==> config.mk <==
export PLATFORM = ihp-sg13g2
export DESIGN_NAME = regfile_writeback
export DESIGN_NICKNAME = d
export VERILOG_FILES = /design/src/rtl/regfile_writeback.sv
export SDC_FILE = /design/constraint.sdc
export NUM_CORES = 1
export LEC_CHECK = 0
export BUFFER_PORTS_ARGS = -buffer_cell sg13g2_buf_2
export CAP_MARGIN = 20
export CORE_MARGIN = 30
export CORE_UTILIZATION = 34
export CTS_CLUSTER_SIZE = 4
export DETAILED_ROUTE_END_ITERATION = 16
export PLACE_DENSITY = 0.53
export SLEW_MARGIN = 20
export SYNTH_ARGS = -nofsm -noshare
export SYNTH_HDL_FRONTEND = slang
export SYNTH_SLANG_ARGS = --single-unit
==> constraint.sdc <==
create_clock -name clk -period 2.1 [get_ports clk]
set_input_delay 0.105 -clock clk [delete_from_list [all_inputs] [get_ports clk]]
set_output_delay 0.105 -clock clk [all_outputs]
set_load 0.005 [all_outputs]
==> src/rtl/regfile_writeback.sv <==
// ============================================================================
// Module   : regfile_writeback
// Purpose  : Register-file write-port arbiter merging ALU results and load
//            returns, with a load-return queue and a pending-load scoreboard.
//            Optional macro WB_FAIR_EN bounds queue starvation under ALU load.
// Revision : 1.0  initial release
// ============================================================================
`default_nettype none

module regfile_writeback #(
    parameter  int WIDTH    = 32,
    parameter  int DEPTH    = 32,
    parameter  int LQ_DEPTH = 4,
    localparam int AW       = $clog2(DEPTH),
    localparam int CW       = $clog2(LQ_DEPTH + 1)
) (
    input  logic             clk,
    input  logic             rst,
    input  logic             alu_valid,
    output logic             alu_ready,
    input  logic [AW-1:0]    alu_rd,
    input  logic [WIDTH-1:0] alu_data,
    input  logic             ld_issue,
    input  logic [AW-1:0]    ld_issue_rd,
    input  logic             ld_valid,
    output logic             ld_ready,
    input  logic [AW-1:0]    ld_rd,
    input  logic [WIDTH-1:0] ld_data,
    output logic             wr_en,
    output logic [AW-1:0]    regW,
    output logic [WIDTH-1:0] portW,
    output logic [DEPTH-1:0] busy,
    output logic [CW-1:0]    lq_count
);

    localparam int          PW     = (LQ_DEPTH > 1) ? $clog2(LQ_DEPTH) : 1;
    localparam logic [CW-1:0] c_full = CW'(LQ_DEPTH);

    logic             r_wr_en;
    logic [AW-1:0]    r_regW;
    logic [WIDTH-1:0] r_portW;
    logic [DEPTH-1:0] r_busy;
    logic [CW-1:0]    r_count;
    logic [PW-1:0]    r_wp;
    logic [PW-1:0]    r_rp;
    logic [AW-1:0]    r_q_rd   [LQ_DEPTH];
    logic [WIDTH-1:0] r_q_data [LQ_DEPTH];

    logic             w_alu_sel;
    logic             w_q_nonempty;
    logic             w_ld_acc;
    logic             w_pop;
    logic             w_byp;
    logic             w_push;
    logic             w_sel_valid;
    logic             w_sel_load;
    logic             w_we;
    logic [AW-1:0]    w_sel_rd;
    logic [WIDTH-1:0] w_sel_data;
    logic [DEPTH-1:0] w_set;
    logic [DEPTH-1:0] w_clr;

    // ld_ready looks only at the pre-pop count, so a full queue never pushes
    assign ld_ready = !rst && (r_count < c_full);

`ifdef WB_FAIR_EN
    logic [1:0] r_starve;

    always_ff @(posedge clk) begin
        if (rst) begin
            r_starve <= 2'd0;
        end else if (w_pop) begin
            r_starve <= 2'd0;
        end else if (w_alu_sel && w_q_nonempty) begin
            r_starve <= r_starve + 2'd1;
        end
    end

    assign alu_ready = !rst && (r_starve != 2'd3);
`else
    assign alu_ready = !rst;
`endif

    always_comb begin
        w_alu_sel    = alu_valid && alu_ready;
        w_q_nonempty = (r_count != '0);
        w_ld_acc     = ld_valid && ld_ready;
        w_pop        = !w_alu_sel && w_q_nonempty;
        w_byp        = !w_alu_sel && !w_q_nonempty && w_ld_acc;
        w_push       = w_ld_acc && !w_byp;
        w_sel_valid  = w_alu_sel || w_pop || w_byp;
        w_sel_load   = w_pop || w_byp;

        w_sel_rd   = alu_rd;
        w_sel_data = alu_data;
        if (w_pop) begin
            w_sel_rd   = r_q_rd[r_rp];
            w_sel_data = r_q_data[r_rp];
        end else if (w_byp) begin
            w_sel_rd   = ld_rd;
            w_sel_data = ld_data;
        end

        // x0 results are consumed silently
        w_we = w_sel_valid && (w_sel_rd != '0);

        w_set = '0;
        w_clr = '0;
        if (ld_issue && (ld_issue_rd != '0)) begin
            w_set[ld_issue_rd] = 1'b1;
        end
        if (w_sel_load && w_we) begin
            w_clr[w_sel_rd] = 1'b1;
        end
    end

    always_ff @(posedge clk) begin
        if (rst) begin
            r_wr_en <= 1'b0;
            r_regW  <= '0;
            r_portW <= '0;
            r_busy  <= '0;
            r_count <= '0;
            r_wp    <= '0;
            r_rp    <= '0;
        end else begin
            r_wr_en <= w_we;
            if (w_we) begin
                r_regW  <= w_sel_rd;
                r_portW <= w_sel_data;
            end
            // a same-edge issue re-marks the register after its old load lands
            r_busy <= (r_busy & ~w_clr) | w_set;
            if (w_push) begin
                r_wp <= r_wp + 1'b1;
            end
            if (w_pop) begin
                r_rp <= r_rp + 1'b1;
            end
            if (w_push && !w_pop) begin
                r_count <= r_count + 1'b1;
            end else if (w_pop && !w_push) begin
                r_count <= r_count - 1'b1;
            end
        end
    end

    always_ff @(posedge clk) begin
        if (w_push) begin
            r_q_rd[r_wp]   <= ld_rd;
            r_q_data[r_wp] <= ld_data;
        end
    end

    assign wr_en    = r_wr_en;
    assign regW     = r_regW;
    assign portW    = r_portW;
    assign busy     = r_busy;
    assign lq_count = r_count;

endmodule

`default_nettype wire

# Yosys cells after proc, flatten, opt, wreduce, memory -nomap -nowiden
# Memories as Yosys holds them, arrays and structs flattened. A register that Yosys moved wholly into a read port is not among the register bits.
# Cells that the tools add are included.
[totals]
ram_bits = 148
elab_cells = 66
rom_bits = 0
inputBits = 84
register_bits = 77
memories = 2
output_inout_bits = 75
latch_bits = 0
[op_classes]
bitwise_logic = 3
add_sub_neg = 4
reduce_logical = 27
shift = 0
n_mul = 0
n_lt_le_gt_ge = 5
eq_ne = 0
n_mux = 18
n_div = 0
[mem_list]
columns = ["name", "depth", "word_bits", "read_ports", "rd_ports_with_merged_regs", "write_ports", "line_no", "rtl"]
rows = [
  ["r_q_data", 4, 32, 1, 1, 1, "47", "logic [WIDTH-1:0] r_q_data [LQ_DEPTH];"],
  ["r_q_rd", 4, 5, 1, 1, 1, "46", "logic [AW-1:0] r_q_rd [LQ_DEPTH];"],
]
[op_table]
columns = ["op", "count"]
rows = [
  ["32-bit two-way mux", 4],
  ["32-bit AND", 1],
  ["32-bit inverter", 1],
  ["32-bit OR", 1],
  ["1-bit logical AND", 14],
  ["5-bit by 6-bit less-than comparator with 1-bit output, second input constant", 2],
  ["1-bit demux with 5-bit select", 2],
  ["5-bit by 1-bit greater-or-equal comparator with 1-bit output, second input constant", 2],
  ["5-bit two-way mux", 2],
  ["5-bit nonzero test", 2],
  ["2-bit two-way mux", 4],
  ["1-bit zero test", 6],
  ["3-bit two-way mux", 2],
  ["2-bit by 1-bit adder with 2-bit output, second input constant", 2],
  ["1-bit two-way mux", 4],
  ["3-bit by 1-bit adder with 3-bit output, second input constant", 1],
  ["1-bit logical OR", 3],
  ["3-bit less-than comparator, second input constant", 1],
  ["3-bit nonzero test", 1],
  ["3-bit by 1-bit subtractor with 3-bit output, second input constant", 1],
  ["2-bit nonzero test", 1],
]

# Depth between registers and ports, before layout
# Gate-level depths: netlist of the first run.
[depth]
depth_word = 15
depth_mapped = 13

# Least setup slack after synthesis of the first run
# No wires, ideal clock.
[synth_timing]
kind = "flip-flop to flip-flop"
start = "register r_count[2], in the netlist lq_count[2]"
end = "register r_portW[0], in the netlist portW[0]"
t_arrival_ns = 1.562
setup_ns = 0.121
period_less_slack_ns = 1.683
slack_ns = 0.417
stages_incl_launch_ff = 13
path_cell_list = "dfrbpq_1 > buf_8 > nand2b_2 > nor4_2 > buf_4 > mux2_1 > o21ai_1 > nand3_1 > buf_4 > o21ai_1 > buf_8 > buf_16 > o21ai_1"
[synth_between]
elab_chain_len = 8
word_cells_on_any_way = 16
classes_between = "1 x order compare; 4 x mux; 11 x reduce/logical"
[synth_lines]
columns = ["element", "line_no", "rtl"]
rows = [
  ["from (decl)", "43", "logic [CW-1:0] r_count;"],
  ["from (signal assigned)", "141", "r_count <= r_count + 1'b1;"],
  ["from (signal assigned)", "143", "r_count <= r_count - 1'b1;"],
  ["3-bit less-than comparator / 3-bit nonzero test (equally long branches)", "64, 86", ""],
  ["1-bit logical AND / 1-bit zero test (equally long branches)", "64, 89", ""],
  ["1-bit logical AND, on equally long branches", "87, 89", ""],
  ["1-bit logical AND", "89", "w_byp = !w_alu_sel && !w_q_nonempty && w_ld_acc;"],
  ["5-bit two-way mux", "99", "end else if (w_byp) begin"],
  ["5-bit two-way mux", "96", "if (w_pop) begin"],
  ["5-bit nonzero test", "105", "w_we = w_sel_valid && (w_sel_rd != '0);"],
  ["1-bit logical AND", "105", ""],
  ["to (signal assigned)", "130", "r_portW <= w_sel_data;"],
  ["to (decl)", "41", "logic [WIDTH-1:0] r_portW;"],
]
# Parallel ways exist; a longest one is shown, timed or not.
# A chain may end at the register's enable or synchronous reset.

==> results of run 1 <==
==> cell type report <==
| cell class | instances | area (µm²) |
|---|---|---|
| clock buffers | 81 | 3652 |
| multi-input cells | 697 | 8682 |
| flip-flops and latches | 226 | 11070 |
| clock inverters | 1 | 7.258 |
| fillers | 3490 | 32230 |
| inverters | 10 | 54.43 |
| tie cells | 227 | 1647 |
| repair buffers | 327 | 3273 |
==> worst paths after layout <==
check             slack [ps]          from  cells past startpoint   endpoint
setup / recovery         180     flip-flop                      7  portW[14]
hold / removal            30  alu_data[14]                      5  portW[14]
setup reg to reg         180     flip-flop                      7  portW[14]
hold reg to reg          300       regW[4]                      2    regW[4]
==> power by group <==
group,switching [µW],total [µW],internal [µW]
Clock,1910,7460,5540
Sequential,204,6820,6620
Combinational,651,1420,767
Total,2770,15700,12900
==> cell families (layout without fill, tap and decap cells) <==
kind of cell | count (synthesis) | after routing | share of synthesized area
other cells | 2 | 227 | 0.0006991
flops | 226 | 226 | 0.5333
buf+inv | 99 | 419 | 0.04789
compound gates | 217 | 217 | 0.09770
simple gates | 286 | 286 | 0.1162
mux | 189 | 189 | 0.2007
xor+xnor | 5 | 5 | 0.003496
==> routing by layer <==
layer,part of all wire,vias to the layer above
Metal1,-,4705
Metal2,0.54,4079
Metal3,0.45,118
Metal4,0.015,0
Metal5,0,-
==> placed cells by master, fill, tap and decap left out, types with 4 or more instances in the layout <==
| cell type | instances |
|---|---|
| dfrbpq_1 | 226 |
| tiehi | 226 |
| buf_2 | 172 |
| mux2_1 | 152 |
| a21oi_1 | 117 |
| buf_1 | 91 |
| o21ai_1 | 86 |
| nand2_1 | 82 |
| buf_16 | 80 |
| dlygate4sd3_1 | 58 |
| nor2_1 | 48 |
| nand2b_1 | 41 |
| nor3_1 | 41 |
| nor2b_1 | 38 |
| mux4_1 | 37 |
| nand3_1 | 18 |
| inv_1 | 10 |
| a221oi_1 | 6 |
| or2_1 | 5 |
| a21o_1 | 5 |
| nand3b_1 | 5 |
| buf_4 | 4 |
==> state kept, by name (all words and copies together) (netlist names), named ones only <==
register and cells:
wr_en 1, lq_count 3, regW 5, portW 32, r_rp 2, busy 31, r_q_rd 20, r_q_data 128
r_wp 2
==> repair_timing <==
action,in CTS,in global routing
setup buffers,0,0
hold buffers,58,0
resized for setup,0,0
hold endpoints to repair,184,0
==> worst max-delay path, delay by kind of cell, from the launching register on <==
kind / cells / cell delay [ps]
muxes: 2 / 570
buffers and inverters: 2 / 470
DFF: 1 / 410
AOI/OAI and AO/OA: 2 / 180
and+or+nand+nor: 1 / 140
==> metrics by stage <==
stage	setup WS, ps	util	cell area [µm²]	std cells	hold slack (ps)
after floorplan	416.9	-	22400	1249	234.2
after global placement	188.6	0.3923	23780	1429	281.0
after detailed placement	189.5	0.3923	23780	1429	284.8
after CTS	163.8	0.4683	28390	1569	1.232
after global routing	7.266	0.4683	28390	1569	4.360
final	184.3	0.4683	28390	1569	27.78
==> flow_summary.ini, run 1 <==
[global_route]
grt_max_degree = 17
grt_use_metal3 = 0.1088
grt_usage = 0.06700
grt_pass1_wl_mm = 71.57
grt_overflow = 0
first_global_vias = 9628
grtUsagemetal2 = 0.1646
antenna_found_initial = 0
top_usage_layer = Metal2
grt_use_metal4 = 0.00004533

[setup_path]
cp.required_ps = 2360
crit_path_end_kind = flip-flop
crit_type = flip-flop to flip-flop
cpPeakStageDelay_ps = 410
cp.arrival_ps = 2170
start_kind = flip-flop
cp_slowest_cell = dfrbpq_1
cp_max_fo = 8
cpMostUsedCell = buf_1
crit_chain = mux4_1, mux2_1, nor3_1, buf_1, buf_1, a21oi_1, o21ai_1

[place]
gp_congestion = 0.5118
dp_hpwl_mm = 36.30
io_buffer_count = 157

[power]
vdd_drop_max_mv = 12.16
p_leak_uw = 2.227
p_per_area_nw_per_um2 = 553.1
total_power_uw = 15700

[sta]
tns_ps = 0
period_share = 0.9122
fin_crit_ps = 1916
relSlewSlack = 0.8285
drv_fanout = 1
grt_setup_unrepaired = false
fmax_mhz = 522.0
drv_slew = 0
final-hold-violation-count = 0
clock_skew_ps = 9.043
setup_viol = 0
tightestPinTransition_ps = 430.1

[synth]
syn_area_um2 = 20760
synth_area_leaders = dfrbpq_1 (53%), mux2_1 (13%), mux4_1 (6.8%)
postSynth.topFlopCell = dfrbpq_1
yosysUniqueCellTypes = 33
yosysTopAreaCell = dfrbpq_1
synthTopCellsByCount = dfrbpq_1 (226), mux2_1 (152), a21oi_1 (117)
syn_inst = 1024
seq_area_frac_synth = 0.5333
ys_ff_latch = 226
synth_top_area_frac = 0.5333
syn_avg_cell_area_um2 = 20.28
synth_warnings = 1
synthMostInstantiatedCell = dfrbpq_1

[route]
dr_wl_metal4_um = 730
dr.pass1.iters = 6
vias = 8902
antenna_left = 0
drc = 0
wl_metal2_mm = 25.85
via_per_inst = 5.674
drt-initial-drc-count = 446
wl_metal3_mm = 21.65
post_drt_wl_per_cell_um = 30.74
routed_wl_mm = 48.23

[floorplanning]
fp.coreArea_um2 = 60620
io_pins = 159
std_cell_rows = 65
start_util = 0.3425
die_width_um = 307.1
tap_cells = 0
dieHeight_um = 307.1
dieArea_um2 = 94320

[clock_network]
cts_buffer_depth = 3
h-tree-depth = 4
root_buffer = buf_8
cts_sinks = 226
cts_made_buffers = 74
cts_tree = built
clk_latency_ps = 390
clk_pin_slew_worst_paths_ps = 20

[finish]
n_antenna_cell = 0
layout-drive-gt1-share = 0.1689
synthToLayoutAreaGrowth_pct = 36.73
nets = 1647

[min_path]
hold_path.class = primary input to flip-flop

[outcome]
failed_checks = max-fanout violations
status = finished, violations left

[flow_run]
cap_viol_max_count = 0
Power figures use the tool's default switching activity.
==> run 2: changes to the inputs <==
Settings changed: CORE_UTILIZATION 34 to 55, PLACE_DENSITY 0.53 to 0.8, SLEW_MARGIN 20 to 5.
==> run 2 against run 1 <==
  * The run still ends with max-fanout violations unresolved
  * Register-to-register slack got worse by 70 ps
  * Power down 0.44%
  * Clock skew down 3.1 ps
  * Utilization up 29 points
  * Global-route usage grew 2.4 points
  * Die area down 31%
  * Flip-flop and latch count did not move
  * Critical path type unchanged
  * Critical endpoint is now busy[13]
==> flow_summary.ini, run 2 (same netlist as run 1, synthesis figures left out) <==
[outcome]
status = finished, violations left
failed_checks = max-fanout violations

[place]
dp_hpwl_mm = 33.47
io_buffer_count = 157
gp_congestion = 0.5481

[floorplanning]
io_pins = 159
fp.coreArea_um2 = 37380
dieHeight_um = 254.3
die_width_um = 254.3
std_cell_rows = 51
dieArea_um2 = 64660
tap_cells = 0
start_util = 0.5554

[clock_network]
root_buffer = buf_8
cts_sinks = 226
clk_pin_slew_worst_paths_ps = 20
cts_buffer_depth = 3
cts_made_buffers = 74
clk_latency_ps = 390
h-tree-depth = 4
cts_tree = built
cts_setup_buffers = 0

[flow_run]
cap_viol_max_count = 0

[global_route]
first_global_vias = 9610
grt_max_degree = 17
grt_overflow = 0
grt_usage = 0.09096
grt_pass1_wl_mm = 68.63
antenna_found_initial = 0

[route]
routed_wl_mm = 45.29
antenna_left = 0
post_drt_wl_per_cell_um = 29.05
vias = 9091
drt-initial-drc-count = 532
drc = 0
via_per_inst = 5.831
dr.pass1.iters = 4

[power]
combPwrFrac = 0.090
total_power_uw = 15630
p_leak_uw = 0.8310
power_switching_uw = 2718
p_per_area_nw_per_um2 = 554.1
power_frac_seq = 0.437
power_frac_clock = 0.474
vdd_drop_max_mv = 12.78
swShare = 0.1738
p_int_uw = 12910

[finish]
synthToLayoutAreaGrowth_pct = 35.89
nets = 1637
n_fill_cell = 1439
n_antenna_cell = 0
largest_reg_flops = 128
layout-drive-gt1-share = 0.1674
final_cell_mix = dfrbpq_1 (226), tiehi (226), buf_2 (168), mux2_1 (152), a21oi_1 (117)
max_flop_register = r_q_data
seqCellArea_um2 = 11070
multiInputGateArea_um2 = 8686

[setup_path]
crit_path_end_kind = flip-flop
crit_type = flip-flop to flip-flop
cp_max_fo = 8
start_kind = flip-flop
cp.required_ps = 2360
cp.arrival_ps = 2240
reg2reg_slack_ps = 120

[sta]
drv_fanout = 1
drv_slew = 0
clock_skew_ps = 5.916
period_share = 0.9442
setup_viol = 0
hold_ws_ps = 24.90
relSlewSlack = 0.8221
final-hold-violation-count = 0
tightestPinTransition_ps = 446.1
fin_crit_ps = 1983
tns_ps = 0
fmax_mhz = 504.3

[min_path]
hold_path.class = primary input to flip-flop
[run 2: changes by cell type in the layout (fill, tap and decap cells not counted), sizes merged]
cell | previous run | this run
buf | 350 | 348
dlygate4sd3 | 58 | 50
[run 2: per-layer routing]
metal	track usage	routed length, µm	vias up
Metal5	0	0	-
Metal1	-	-	4685
Metal3	0.1403	19620	225
Metal4	0.003714	1382	0
Metal2	0.2296	24290	4181
[run 2: final cells by class]
type,count,area share
Clock inverter,1,0.0002572
Timing Repair Buffer,317,0.1097
Clock buffer,81,0.1295
Tie cell,227,0.05839
Inverter,10,0.001929
Multi-Input combinational cell,697,0.3078
Sequential cell,226,0.3924
[run 2: timing repair]
item / CTS / global route
hold endpoints to repair: 174 / 0
resized for setup: 0 / 3
endpoints found under the setup margin: 0 / 59
hold buffers: 50 / 0
[run 2: path summary, 6_finish.rpt]
check	startpoint	cells after the start	to
max	lq_count[2]	10	busy[13]
min reg2reg	regW[1]	2	regW[1]
max reg2reg	lq_count[2]	10	busy[13]
min	alu_data[2]	5	portW[2]
[run 2: stage by stage]
stage	instance area (µm²)	cells	utilization	setup WS [ps]
final	28210	1559	0.7547	117.1
after floorplan	22400	1249	-	416.9
after detailed placement	23730	1427	0.6348	131.9
after global placement	23730	1427	0.6348	225.8
after CTS	28210	1559	0.7545	121.4
after global routing	28210	1559	0.7547	-14.88
[run 2: critical path: stages, from the launching register on]
cell,delay (ps)
dfrbpq_1,230
nand2b_2,160
nor4_2,180
buf_2,170
buf_1,160
a21oi_1,120
a21oi_1,130
buf_1,160
nand3_1,280
o21ai_1,200
o21ai_1,70
[run 2: power by group through the flow]
stage | clock [µW] | combinational [µW] | sequential, µW
3_5_place_dp | 0 | 1310 | 6860
4_1_cts | 7430 | 1400 | 6830
3_3_place_gp | 0 | 1280 | 6850
6_report | 7400 | 1400 | 6830
5_1_grt | 7630 | 1530 | 6870
2_1_floorplan | 0 | 967 | 6790
==> run 3: changes to the inputs <==
Settings changed: CTS_BUF_LIST from default to sg13g2_buf_8, GPL_TIMING_DRIVEN from default to 0, PLACE_DENSITY 0.8 to 0.88.
==> run 3 against run 2 <==
  * The run still ends with max-fanout violations unresolved
  * Worst setup slack worse by 33 ps
  * Via count increased by 7.4%
  * Count of clock-buffer cells in the layout is the same
  * Hold slack improved by 7.4 ps
  * Critical path type unchanged
  * Largest power group is now registers
  * Highest routed layer is now Metal5
==> flow_summary.ini, run 3 (same netlist as run 1, synthesis figures left out) <==
[power]
vdd_drop_max_mv = 12.02
p_leak_uw = 0.8717
p_per_area_nw_per_um2 = 467.8
total_power_uw = 12610

[setup_path]
critPathLaunch = lq_count[1]
cp.required_ps = 2290
cp.arrival_ps = 2210
cp_max_fo = 8
r2r_start = lq_count[1]
start_kind = flip-flop
crit_type = flip-flop to flip-flop
reg2reg_slack_ps = 80
crit_path_end_kind = flip-flop

[route]
via_per_inst = 6.122
dr.pass1.iters = 5
routed_wl_mm = 51.29
drc = 0
drt-initial-drc-count = 745
antenna_left = 0
post_drt_wl_per_cell_um = 32.15
vias = 9764

[sta]
setup_viol = 0
relSlewSlack = 0.8242
tightestPinTransition_ps = 440.9
fin_crit_ps = 2016
drv_fanout = 1
fmax_mhz = 496.1
drv_slew = 0
clock_skew_ps = 10.83
final-hold-violation-count = 0
period_share = 0.9598

[flow_run]
cap_viol_max_count = 0

[global_route]
grt_overflow = 0
antenna_found_initial = 0
grt_usage = 0.1003
first_global_vias = 9750
grt_max_degree = 17
grt_pass1_wl_mm = 74.02

[finish]
largest_reg_flops = 128
layout_commonest_cell = tiehi
layout-drive-gt1-share = 0.1937
synthToLayoutAreaGrowth_pct = 29.82
n_antenna_cell = 0
final_cell_mix = tiehi (226), dfrbpq_1 (225), buf_2 (191), mux2_1 (151), a21oi_1 (116)
nets = 1673
layout.cells.non_filler = 1595
max_flop_register = r_q_data

[place]
gp_congestion = 0.5316
io_buffer_count = 152
dp_hpwl_mm = 37.94
place_inst = 1470

[floorplanning]
io_pins = 159
dieHeight_um = 254.3
start_util = 0.5554
dieArea_um2 = 64660
std_cell_rows = 51
die_width_um = 254.3
fp.coreArea_um2 = 37380
tap_cells = 0

[min_path]
min_from = ld_data[29]
hold_path.class = primary input to flip-flop

[clock_network]
root_buffer = buf_8
clk_pin_slew_worst_paths_ps = 30
cts_buffer_depth = 3
clk_latency_ps = 330
cts_made_buffers = 74
cts_tree = built
h-tree-depth = 4
cts_sinks = 226

[outcome]
failed_checks = max-fanout violations
status = finished, violations left
## run 3: cell count changes in the layout (fill, tap and decap cells not counted), sizes merged
cell         previous run  this run
buf                   348       404
dlygate4sd3            50        30
## run 3: where the power goes
| part | total, µW | internal (µW) | switching [µW] |
|---|---|---|---|
| Sequential | 6830 | 6610 | 220 |
| Clock | 4230 | 2820 | 1410 |
| Combinational | 1550 | 813 | 736 |
| Total | 12600 | 10200 | 2370 |
## run 3: worst paths after layout
check / to / depth (start not counted)
min reg2reg: regW[3] / 2
max reg2reg: r_q_data[2][21] / 11
max: r_q_data[2][21] / 11
min: r_q_data[3][29] / 2
## run 3: critical path, stage by stage (launching register included)
cell and delay, ps:
dfrbpq_1 190, buf_8 90, or2_1 140, nor2_1 110, nor3_2 80, nor2b_1 90, nand2_1 50, buf_2 100
buf_1 290, buf_2 200, buf_1 300, mux2_1 230
## run 3: routing by layer
metal,part of all wire,wire length (µm),GRT usage,vias to the layer above
Metal2,0.52,26460,0.2555,4513
Metal4,0.068,3465,0.007361,2
Metal5,0.000097,5,0,-
Metal3,0.42,21350,0.1503,493
Metal1,-,-,-,4756
## run 3: final cells by class
type                            count  area, µm²
Clock buffer                       81       1911
Tie cell                          227       1647
Inverter                           10      54.43
Sequential cell                   226      11070
Multi-Input combinational cell    697       8716
Clock inverter                      1      7.258
Fill cell                        1532      10430
Buffer                             88      958.0
Timing Repair Buffer              265       2586
## run 3: stage by stage
stage	instance area (µm²)	hold slack, ps	worst slack, ps	util	setup TNS (ps)
final	26950	32.30	84.33	0.7210	0
after global routing	26950	2.003	-45.44	0.7210	-189.0
after CTS	26570	0.1540	6.075	0.7107	0
after detailed placement	24270	280.9	-364.1	0.6493	-21910
after global placement	23770	275.6	231.5	0.6359	0
after floorplan	22400	234.2	416.9	-	0
## run 3: what timing repair did
| item | in CTS | in global routing |
|---|---|---|
| hold buffers | 17 | 13 |
| setup buffers | 3 | 11 |
| pin swaps | 1 | 5 |
| hold endpoints to repair | 44 | 25 |
| endpoints found under the setup margin | 149 | 95 |
| gates resized for setup | 25 | 21 |
